**config.mk**
```make
export PLATFORM = asap7
export DESIGN_NAME = issue_scoreboard_ctrl_flat
export DESIGN_NICKNAME = d
export VERILOG_FILES = /design/src/rtl/issue_scoreboard_if.sv /design/src/rtl/issue_scoreboard_ctrl.sv /design/src/flat_wrapper.sv
export SDC_FILE = /design/constraint.sdc
export NUM_CORES = 1
export LEC_CHECK = 0
export ABC_AREA = 1
export BUFFER_PORTS_ARGS = -buffer_cell BUFx2_ASAP7_75t_R
export CORE_MARGIN = 3
export CORE_UTILIZATION = 37
export CORNER = BC
export CTS_CLUSTER_SIZE = 24
export DETAILED_ROUTE_END_ITERATION = 10
export GPL_TIMING_DRIVEN = 0
export PLACE_DENSITY = 0.59
export SYNTH_ARGS = -nofsm -noshare
export SYNTH_HDL_FRONTEND = slang
export SYNTH_SLANG_ARGS = --single-unit
```
**constraint.sdc**
```tcl
# times in ps, capacitances in fF
create_clock -name clk -period 380 [get_ports clk]
set_clock_uncertainty 15 [all_clocks]
set_input_delay 38 -clock clk [delete_from_list [all_inputs] [get_ports clk]]
set_output_delay 38 -clock clk [all_outputs]
set_load 1 [all_outputs]
```
**src/rtl/issue_scoreboard_if.sv**
```systemverilog
// Decode/writeback/execute/memory-port signal bundle for issue_scoreboard_ctrl.
// The master drives decode and ALU writeback; the slave (controller) drives the rest.
interface issue_scoreboard_if;
    logic       dec_valid;
    logic [3:0] dec_opcode;
    logic [3:0] dec_dest;
    logic [3:0] dec_src1;
    logic [3:0] dec_src2;
    logic [7:0] dec_memAddr;
    logic       wb_valid;
    logic [3:0] wb_reg;
    logic       inuse1;
    logic       inuse2;
    logic       stall;
    logic       ex_valid;
    logic [3:0] ex_opcode;
    logic [3:0] ex_destReg;
    logic       ld_wb_valid;
    logic [3:0] ld_wb_reg;
    logic [7:0] mem_addr;
    logic       mem_we;
    logic       mem_busy;

    modport master (
        output dec_valid, dec_opcode, dec_dest, dec_src1, dec_src2, dec_memAddr,
        output wb_valid, wb_reg,
        input  inuse1, inuse2, stall, ex_valid, ex_opcode, ex_destReg,
        input  ld_wb_valid, ld_wb_reg, mem_addr, mem_we, mem_busy
    );

    modport slave (
        input  dec_valid, dec_opcode, dec_dest, dec_src1, dec_src2, dec_memAddr,
        input  wb_valid, wb_reg,
        output inuse1, inuse2, stall, ex_valid, ex_opcode, ex_destReg,
        output ld_wb_valid, ld_wb_reg, mem_addr, mem_we, mem_busy
    );
endinterface

```
**src/rtl/issue_scoreboard_ctrl.sv**
```systemverilog
// Issue controller, register scoreboard and single memory-port sequencer.
// Optional macro ISSUE_PERF_CNT_EN adds saturating stall_count/issue_count outputs.
module issue_scoreboard_ctrl #(
    parameter int NREGS   = 16,
    parameter int MEM_LAT = 3
) (
    input  logic clk,
    input  logic rst,
    issue_scoreboard_if.slave bus
`ifdef ISSUE_PERF_CNT_EN
    ,
    output logic [15:0] stall_count,
    output logic [15:0] issue_count
`endif
);
    localparam logic [3:0] OP_LOAD  = 4'b1110;
    localparam logic [3:0] OP_STORE = 4'b1111;

    typedef enum logic [0:0] {ST_IDLE = 1'b0, ST_BUSY = 1'b1} mem_state_t;

    function automatic logic [NREGS-1:0] reg_mask(input logic [3:0] idx);
        logic [NREGS-1:0] m;
        m      = {NREGS{1'b0}};
        m[idx] = 1'b1;
        return m;
    endfunction

    mem_state_t       state_r, state_next_s;
    logic [NREGS-1:0] busy_r, busy_next_s, clear_view_s;
    logic [3:0]       cnt_r, ld_reg_r;
    logic             is_load_r, mem_we_r;
    logic [7:0]       mem_addr_r;
    logic             ex_valid_r;
    logic [3:0]       ex_opcode_r, ex_dest_r;
    logic             is_load_op_s, is_store_op_s, is_mem_op_s;
    logic             final_beat_s, ld_wb_valid_s, mem_busy_s;
    logic             hazard_s, issue_s, stall_s;

    assign is_load_op_s  = (bus.dec_opcode == OP_LOAD);
    assign is_store_op_s = (bus.dec_opcode == OP_STORE);
    assign is_mem_op_s   = is_load_op_s | is_store_op_s;
    assign mem_busy_s    = (state_r == ST_BUSY);
    assign final_beat_s  = mem_busy_s & (cnt_r == 4'd0);
    assign ld_wb_valid_s = final_beat_s & is_load_r & ~rst;

    // Scoreboard as seen this cycle, with same-cycle writebacks already retired
    always_comb begin
        clear_view_s = busy_r;
        if (bus.wb_valid) begin
            clear_view_s = clear_view_s & ~reg_mask(bus.wb_reg);
        end else begin
            clear_view_s = clear_view_s;
        end
        if (ld_wb_valid_s) begin
            clear_view_s = clear_view_s & ~reg_mask(ld_reg_r);
        end else begin
            clear_view_s = clear_view_s;
        end
    end

    // Hazard detection per opcode class
    always_comb begin
        hazard_s = 1'b0;
        case (bus.dec_opcode)
            OP_LOAD:  hazard_s = clear_view_s[bus.dec_dest] | mem_busy_s;
            OP_STORE: hazard_s = clear_view_s[bus.dec_dest] | mem_busy_s;
            default:  hazard_s = clear_view_s[bus.dec_src1] | clear_view_s[bus.dec_src2]
                               | clear_view_s[bus.dec_dest];
        endcase
    end

    assign stall_s = bus.dec_valid & hazard_s & ~rst;
    assign issue_s = bus.dec_valid & ~hazard_s & ~rst;

    // Next scoreboard: clears first, then a new producer's set wins
    always_comb begin
        busy_next_s = clear_view_s;
        if (issue_s && !is_store_op_s) begin
            busy_next_s = busy_next_s | reg_mask(bus.dec_dest);
        end else begin
            busy_next_s = busy_next_s;
        end
    end

    // Memory port next-state logic
    always_comb begin
        state_next_s = state_r;
        case (state_r)
            ST_IDLE: begin
                if (issue_s && is_mem_op_s) begin
                    state_next_s = ST_BUSY;
                end else begin
                    state_next_s = ST_IDLE;
                end
            end
            ST_BUSY: begin
                if (cnt_r == 4'd0) begin
                    state_next_s = ST_IDLE;
                end else begin
                    state_next_s = ST_BUSY;
                end
            end
            default: state_next_s = ST_IDLE;
        endcase
    end

    // State, scoreboard and execute-stage registers
    always_ff @(posedge clk) begin
        if (rst) begin
            state_r     <= ST_IDLE;
            busy_r      <= {NREGS{1'b0}};
            ex_valid_r  <= 1'b0;
            ex_opcode_r <= 4'd0;
            ex_dest_r   <= 4'd0;
        end else begin
            state_r    <= state_next_s;
            busy_r     <= busy_next_s;
            ex_valid_r <= issue_s;
            if (issue_s) begin
                ex_opcode_r <= bus.dec_opcode;
                ex_dest_r   <= bus.dec_dest;
            end
        end
    end

    // Memory-op context captured at issue; counter runs down while busy
    always_ff @(posedge clk) begin
        if (rst) begin
            cnt_r      <= 4'd0;
            mem_addr_r <= 8'd0;
            mem_we_r   <= 1'b0;
            ld_reg_r   <= 4'd0;
            is_load_r  <= 1'b0;
        end else if (!mem_busy_s && issue_s && is_mem_op_s) begin
            cnt_r      <= 4'(MEM_LAT - 1);
            mem_addr_r <= bus.dec_memAddr;
            mem_we_r   <= is_store_op_s;
            ld_reg_r   <= bus.dec_dest;
            is_load_r  <= is_load_op_s;
        end else if (mem_busy_s) begin
            if (cnt_r == 4'd0) begin
                mem_we_r <= 1'b0;
            end else begin
                cnt_r <= cnt_r - 4'd1;
            end
        end
    end

`ifdef ISSUE_PERF_CNT_EN
    logic [15:0] stall_count_r, issue_count_r;

    // Saturating performance counters
    always_ff @(posedge clk) begin
        if (rst) begin
            stall_count_r <= 16'd0;
            issue_count_r <= 16'd0;
        end else begin
            if (stall_s && stall_count_r != 16'hFFFF) begin
                stall_count_r <= stall_count_r + 16'd1;
            end
            if (issue_s && issue_count_r != 16'hFFFF) begin
                issue_count_r <= issue_count_r + 16'd1;
            end
        end
    end

    assign stall_count = stall_count_r;
    assign issue_count = issue_count_r;
`endif

    assign bus.inuse1      = clear_view_s[bus.dec_src1];
    assign bus.inuse2      = clear_view_s[bus.dec_src2];
    assign bus.stall       = stall_s;
    assign bus.ex_valid    = ex_valid_r;
    assign bus.ex_opcode   = ex_opcode_r;
    assign bus.ex_destReg  = ex_dest_r;
    assign bus.ld_wb_valid = ld_wb_valid_s;
    assign bus.ld_wb_reg   = ld_reg_r;
    assign bus.mem_addr    = mem_addr_r;
    assign bus.mem_we      = mem_we_r;
    assign bus.mem_busy    = mem_busy_s;
endmodule

```
**src/flat_wrapper.sv**
```systemverilog
// flat-port wrapper written by rule: the top's interface ports become plain ports
module issue_scoreboard_ctrl_flat 
#(
    parameter int NREGS   = 16,
    parameter int MEM_LAT = 3
)
  (clk, rst, bus_dec_valid, bus_dec_opcode, bus_dec_dest, bus_dec_src1, bus_dec_src2, bus_dec_memAddr, bus_wb_valid, bus_wb_reg, bus_inuse1, bus_inuse2, bus_stall, bus_ex_valid, bus_ex_opcode, bus_ex_destReg, bus_ld_wb_valid, bus_ld_wb_reg, bus_mem_addr, bus_mem_we, bus_mem_busy);
  issue_scoreboard_if bus_i ();
  input  logic clk;
  input  logic rst;
  input wire logic [$bits(bus_i.dec_valid)-1:0] bus_dec_valid;
  input wire logic [$bits(bus_i.dec_opcode)-1:0] bus_dec_opcode;
  input wire logic [$bits(bus_i.dec_dest)-1:0] bus_dec_dest;
  input wire logic [$bits(bus_i.dec_src1)-1:0] bus_dec_src1;
  input wire logic [$bits(bus_i.dec_src2)-1:0] bus_dec_src2;
  input wire logic [$bits(bus_i.dec_memAddr)-1:0] bus_dec_memAddr;
  input wire logic [$bits(bus_i.wb_valid)-1:0] bus_wb_valid;
  input wire logic [$bits(bus_i.wb_reg)-1:0] bus_wb_reg;
  output wire logic [$bits(bus_i.inuse1)-1:0] bus_inuse1;
  output wire logic [$bits(bus_i.inuse2)-1:0] bus_inuse2;
  output wire logic [$bits(bus_i.stall)-1:0] bus_stall;
  output wire logic [$bits(bus_i.ex_valid)-1:0] bus_ex_valid;
  output wire logic [$bits(bus_i.ex_opcode)-1:0] bus_ex_opcode;
  output wire logic [$bits(bus_i.ex_destReg)-1:0] bus_ex_destReg;
  output wire logic [$bits(bus_i.ld_wb_valid)-1:0] bus_ld_wb_valid;
  output wire logic [$bits(bus_i.ld_wb_reg)-1:0] bus_ld_wb_reg;
  output wire logic [$bits(bus_i.mem_addr)-1:0] bus_mem_addr;
  output wire logic [$bits(bus_i.mem_we)-1:0] bus_mem_we;
  output wire logic [$bits(bus_i.mem_busy)-1:0] bus_mem_busy;
  assign bus_i.dec_valid = bus_dec_valid;
  assign bus_i.dec_opcode = bus_dec_opcode;
  assign bus_i.dec_dest = bus_dec_dest;
  assign bus_i.dec_src1 = bus_dec_src1;
  assign bus_i.dec_src2 = bus_dec_src2;
  assign bus_i.dec_memAddr = bus_dec_memAddr;
  assign bus_i.wb_valid = bus_wb_valid;
  assign bus_i.wb_reg = bus_wb_reg;
  assign bus_inuse1 = bus_i.inuse1;
  assign bus_inuse2 = bus_i.inuse2;
  assign bus_stall = bus_i.stall;
  assign bus_ex_valid = bus_i.ex_valid;
  assign bus_ex_opcode = bus_i.ex_opcode;
  assign bus_ex_destReg = bus_i.ex_destReg;
  assign bus_ld_wb_valid = bus_i.ld_wb_valid;
  assign bus_ld_wb_reg = bus_i.ld_wb_reg;
  assign bus_mem_addr = bus_i.mem_addr;
  assign bus_mem_we = bus_i.mem_we;
  assign bus_mem_busy = bus_i.mem_busy;
  issue_scoreboard_ctrl #(.NREGS(NREGS), .MEM_LAT(MEM_LAT)) u_core (.clk(clk), .rst(rst), .bus(bus_i));
endmodule
```
# == After elaboration in Yosys (flattened, before gate mapping) ==
# Cells that the tools add are included.
# totals
regBits,44
inputBits,32
out_inout_bits,27
elab_cells,85
# classes
addsub,1
n_lt_le_gt_ge,8
eq_ne,3
muxes,25
bitwise_logic,20
reduce_logical,17
# ops
operator,n
$mux W16,3
$and A16 B16 Y16,2
$not A16 Y16,2
$lt A4 B5 Y1 const B,5
$or A16 B16 Y16,1
$bmux W1 S4,3
$demux W1 S4,3
$ge A4 B1 Y1 const B,3
$mux W1,12
$eq A4 B4 Y1 const B,2
$and A1 B1 Y1,7
$logic_and A1 B1 Y1,7
$mux W2,3
$reduce_and A2 Y1,3
$logic_not A4 Y1,1
$not A1 Y1,4
$or A1 B1 Y1,4
$reduce_bool A2 Y1,2
$reduce_or A2 Y1,2
$sub A4 B1 Y4 const B,1
$logic_not A1 Y1,2
$ne A2 B2 Y1 const B,1
$pmux W1 S2,1

# == Depth between registers and ports, before layout ==
# depth
depth_word,21
ltp_mapped,16
ltp_nobuf,15

# == Worst setup path after synthesis ==
# Ideal clock, no wire load.
# synth_timing
path_kind,register to register
startpoint,register u_core.cnt_r[2]
endpoint,"register u_core.mem_we_r, in the netlist u_core.bus.mem_we"
setup_ps,14.2
arrival_time_ps,274.4
t_required_ps,350.8
setup_slack_ps,76.3
path_stages_with_launch,15
path_buffers,2
period_less_slack_ps,303.7
cell_sequence,DFFHQNx1 -> NAND2x1 -> NOR2x1 -> NAND3x2 -> BUFx6f -> OAI21x1 -> AO22x1 -> OAI21x1 -> OAI21x1 -> OAI21x1 -> INVx1 -> NAND3x1 -> BUFx6f -> OAI21x1 -> OAI21x1
# synth_via
elab_chain_len,17
elab_cells_between_ends,24
classes_between,mux: 9; bitwise: 9; reduce/logical: 6
# synth_rtl
element,line_no,rtl
"start, declared",issue_scoreboard_ctrl.sv:30,"logic [3:0] cnt_r, ld_reg_r;"
"start signal, assigned",issue_scoreboard_ctrl.sv:135,cnt_r <= 4'(MEM_LAT - 1);
"start signal, assigned",issue_scoreboard_ctrl.sv:144,cnt_r <= cnt_r - 4'd1;
$logic_not A4 Y1 *,"issue_scoreboard_ctrl.sv:43, issue_scoreboard_ctrl.sv:141",
$and A1 B1 Y1,issue_scoreboard_ctrl.sv:43,assign final_beat_s = mem_busy_s & (cnt_r == 4'd0);
$and A1 B1 Y1 (2 in a row),issue_scoreboard_ctrl.sv:44,assign ld_wb_valid_s = final_beat_s & is_load_r & ~rst;
$mux W16,issue_scoreboard_ctrl.sv:54,if (ld_wb_valid_s) begin
$bmux W1 S4,issue_scoreboard_ctrl.sv:67,default: hazard_s = clear_view_s[bus.dec_src1] | clear_view_s[bus.dec_src2]
$mux W1 (not written as such),issue_scoreboard_ctrl.sv:67,
$or A1 B1 Y1,issue_scoreboard_ctrl.sv:67,
$or A1 B1 Y1,issue_scoreboard_ctrl.sv:68,| clear_view_s[bus.dec_dest];
$mux W1,-,
$not A1 Y1,issue_scoreboard_ctrl.sv:73,assign issue_s = bus.dec_valid & ~hazard_s & ~rst;
$and A1 B1 Y1 (2 in a row),issue_scoreboard_ctrl.sv:73,
$logic_and A1 B1 Y1 (2 in a row),issue_scoreboard_ctrl.sv:134,end else if (!mem_busy_s && issue_s && is_mem_op_s) begin
$reduce_bool A2 Y1 (no source line),-,
$reduce_and A2 Y1 (no source line),-,
"end signal, assigned",issue_scoreboard_ctrl.sv:137,mem_we_r <= is_store_op_s;
"end, declared",issue_scoreboard_ctrl.sv:31,"logic is_load_r, mem_we_r;"
# Every way passes the cells marked *; elsewhere a longest branch is shown, timed or not. The select of a mux whose other input is x is not followed.
# A chain may end at the register's enable or synchronous reset.

# == Worst setup path after layout ==
# layout_timing
startpoint,register u_core.cnt_r[2]
endpoint,output bus_stall
# layout_via
elab_chain_len,12
elab_cells_between_ends,17
classes_between,mux: 8; bitwise: 8; reduce/logical: 1
# layout_rtl
element,line_no,rtl
$logic_not A4 Y1 *,issue_scoreboard_ctrl.sv:43,
$and A1 B1 Y1 *,issue_scoreboard_ctrl.sv:43,
$and A1 B1 Y1 * (2 in a row),issue_scoreboard_ctrl.sv:44,
$mux W16 *,issue_scoreboard_ctrl.sv:54,
$bmux W1 S4,issue_scoreboard_ctrl.sv:67,
$mux W1 (not written as such),issue_scoreboard_ctrl.sv:67,
$or A1 B1 Y1,issue_scoreboard_ctrl.sv:67,
$or A1 B1 Y1,issue_scoreboard_ctrl.sv:68,
$mux W1 *,-,
$and A1 B1 Y1 * (2 in a row),issue_scoreboard_ctrl.sv:72,assign stall_s = bus.dec_valid & hazard_s & ~rst;
"end, declared",flat_wrapper.sv:21,output wire logic [$bits(bus_i.stall)-1:0] bus_stall;
# Marks and branches as above.

==> reports/results.ini <==
[grt]
grt_first_pass_wirelength_um=2076
grt_overflow=0
first_global_vias=3866
grt_usage_pct=4.799
grt_max_degree=15

[floorplan]
start_util_pct=38.50
number_of_i_o_pins=59
fp.dieH_um=18.28
core_area_um2=145.0
placement_rows=44
die_w_um=18.28
die-area_um2=334.2

[final_layout]
postLayoutCoreUtil_pct=44.13
largest_reg_flops=16
area_growth_from_synthesis_to_layout_pct=14.63
num_antenna_cells=0
finalNonFillerCells=623
max_flop_register=u_core.busy_r
layout_common_cells=BUFx2_ASAP7_75t_R (78), AOI21x1_ASAP7_75t_R (75), OAI21x1_ASAP7_75t_R (66)
net_count_of_the_finished_layout=566
mostFrequentLayoutCell=BUFx2_ASAP7_75t_R
layout-drive-gt1-share_pct=23.93

[drt]
detailedRoute.firstIterationViolations=78
route.antenna.remaining_nets=0
vias_per_cell=6.604
wirelength_um=1327
via_count=4114
firstDrtPassIters=6
drt-wirelength-per-cell_um=2.130
drc=0

[yosys]
synth_async_sr_flop_share_pct=0
post_synth_instance_area_um2=55.81
post-synth-top-area-fraction_pct=22.99
netlist_instances=465
synth_warnings=1
synth.lib_cells_used.distinct=27
postSynthRegisterBits=44
synthDominantAreaCellType=DFFHQNx1_ASAP7_75t_R
synth-seq-area-share_pct=22.99
synth.avg_cell_area_um2=0.1200
postSynthNetCount=497
synth-main-ff-cell=DFFHQNx1_ASAP7_75t_R
netlist_top_cells_area=DFFHQNx1_ASAP7_75t_R (23%), AOI21x1_ASAP7_75t_R (16%), OAI21x1_ASAP7_75t_R (14%), NAND3x1_ASAP7_75t_R (13%), NOR2x1_ASAP7_75t_R (9.1%)

[critical_path]
slowest_library_cell_on_the_worst_path=DFFHQNx1_ASAP7_75t_R
worst_ep_arrival_time_ps=305
critPathCaptureType=output pin
cp_cell_sequence=NAND2x1 > NOR2x1 > NAND3x2 > BUFx6f > OAI21x1 > NAND2x1 > AOI21x1 > OAI21x1 > OAI22x1 > AOI21x1 > OA21x2 > BUFx2
worstPathRequired_ps=327
cp_top_family=compound AO/OA/AOI/OAI gates
crit_path_max_incr_delay_ps=46
critPathLaunch=u_core.cnt_r[2]
critPathLaunchType=flip-flop
r2r_start=u_core.cnt_r[2]
critical_path_buf_inv_count=2
critical_path.max_fanout=10
timing_worst_setup_path_type=reg2out

[job]
max-cap-violations=0

[sta]
report.final.hold_viol_count=0
finalMaxSlewViolations=0
worst_slew_margin_rel_pct=73.20
timing.final.crit_period_ps=358.2
worst_margin_pin_slew_ps=85.75
period_share_pct=94.27
finalSetupViolCount=0
fmaxAchievable_mhz=2791
grt_setup_unrepaired=no
final.hold.worst_slack_ps=1.231
setup_total_negative_slack_ps=0

[cts]
post-cts-setup-buffers=0
cts-buffers-inserted=5
clk_pin_slew_ps=20
insertion_delay_ps=43
clock_tree.buffer_depth=2
maximum_level_of_the_cts_h_tree=2
holdBufCountCts=13
cts_resized=0
numClockSinks=44
cts_tree=built
root_buffer=BUFx4_ASAP7_75t_R

[place]
port_buffers=49
finalWeightedCongestion=0.5592
dp_cells=602
dp_hpwl_um=1139

[min_path]
class_of_the_most_critical_hold_timing_path=in2reg
hold_path_startpoint=rst

[pwr]
power.static_leakage_nw=36.48
vdd.ir_drop.worst_mv=1.845
cellPowerDensity_nw_per_um2=6244

[run_status]
status=complete, no violations

-- synthesized netlist by cell type (4+ instances only) --
| cell | instances |
|---|---|
| INVx2_ASAP7_75t_R | 4 |
| AOI211x1_ASAP7_75t_R | 4 |
| AOI21x1_ASAP7_75t_R | 75 |
| DFFHQNx1_ASAP7_75t_R | 44 |
| INVx1_ASAP7_75t_R | 58 |
| BUFx2_ASAP7_75t_R | 16 |
| NAND2x1_ASAP7_75t_R | 33 |
| AND2x2_ASAP7_75t_R | 19 |
| AND3x1_ASAP7_75t_R | 14 |
| NOR2x1_ASAP7_75t_R | 58 |
| OAI21x1_ASAP7_75t_R | 66 |
| NAND3x1_ASAP7_75t_R | 45 |
| BUFx3_ASAP7_75t_R | 6 |
-- tightest hold or removal path: cells and delay by family --
| family | cells | cell delay (ps) |
|---|---|---|
| buffers and inverters | 2 | 26 |
| AOI/OAI and AO/OA | 1 | 7 |
-- where the power goes --
group / internal (W) / switching [W]
clock network: 0.0000692 / 0.0000595
registers: 0.000177 / 0.00000153
logic: 0.0000320 / 0.0000601
total: 0.000278 / 0.000121
-- per-stage QoR --
step	instance area [µm²]	setup WS [ps]	power, W
2_1_floorplan	55.81	76.34	0.0002560
3_5_place_dp	61.95	46.80	0.0002753
6_report	63.98	21.77	0.0003995
5_1_grt	63.98	7.053	0.0004118
4_1_cts	63.98	20.32	0.0004023
3_3_place_gp	61.95	47.18	0.0002750
-- metal layers --
metal	track usage [%]	vias up	routed length [µm]
M7	0	-	0
M6	0	0	0
M5	1.698	4	69
M4	2.082	46	112
M3	9.576	183	633
M2	9.909	2210	511
M1	-	1671	-
-- path summary, 6_finish.rpt --
| path | end | slack (ps) | cells past startpoint |
|---|---|---|---|
| setup reg to reg | u_core.bus.mem_we | 45 | 14 |
| hold reg to reg | u_core.bus.ex_opcode[2] | 22 | 1 |
| setup / recovery | bus_stall | 22 | 12 |
| hold / removal | u_core.bus.ex_destReg[1] | 1 | 3 |
-- final cells by class --
cell class | instances | area (µm²)
plain buffers | 27 | 2.362
clock buffers | 7 | 0.9769
clock inverters | 1 | 0.1021
fillers | 778 | 81.01
inverters | 62 | 2.770
multi-input cells | 332 | 37.85
flip-flops and latches | 44 | 12.83
well taps | 88 | 2.566
repair buffers | 62 | 4.520
-- kinds of logic (layout without fill, tap and decap cells) --
family,count (synthesis),count (layout),share of synthesized area (%)
AOI/OAI and AO/OA,154,154,32.65
DFF,44,44,22.99
xor gates and xnor gates,1,1,0.2874
and+or+nand+nor,177,177,34.87
buffers and inverters,89,159,9.195
Note: power is estimated with default switching activity, not from simulation.
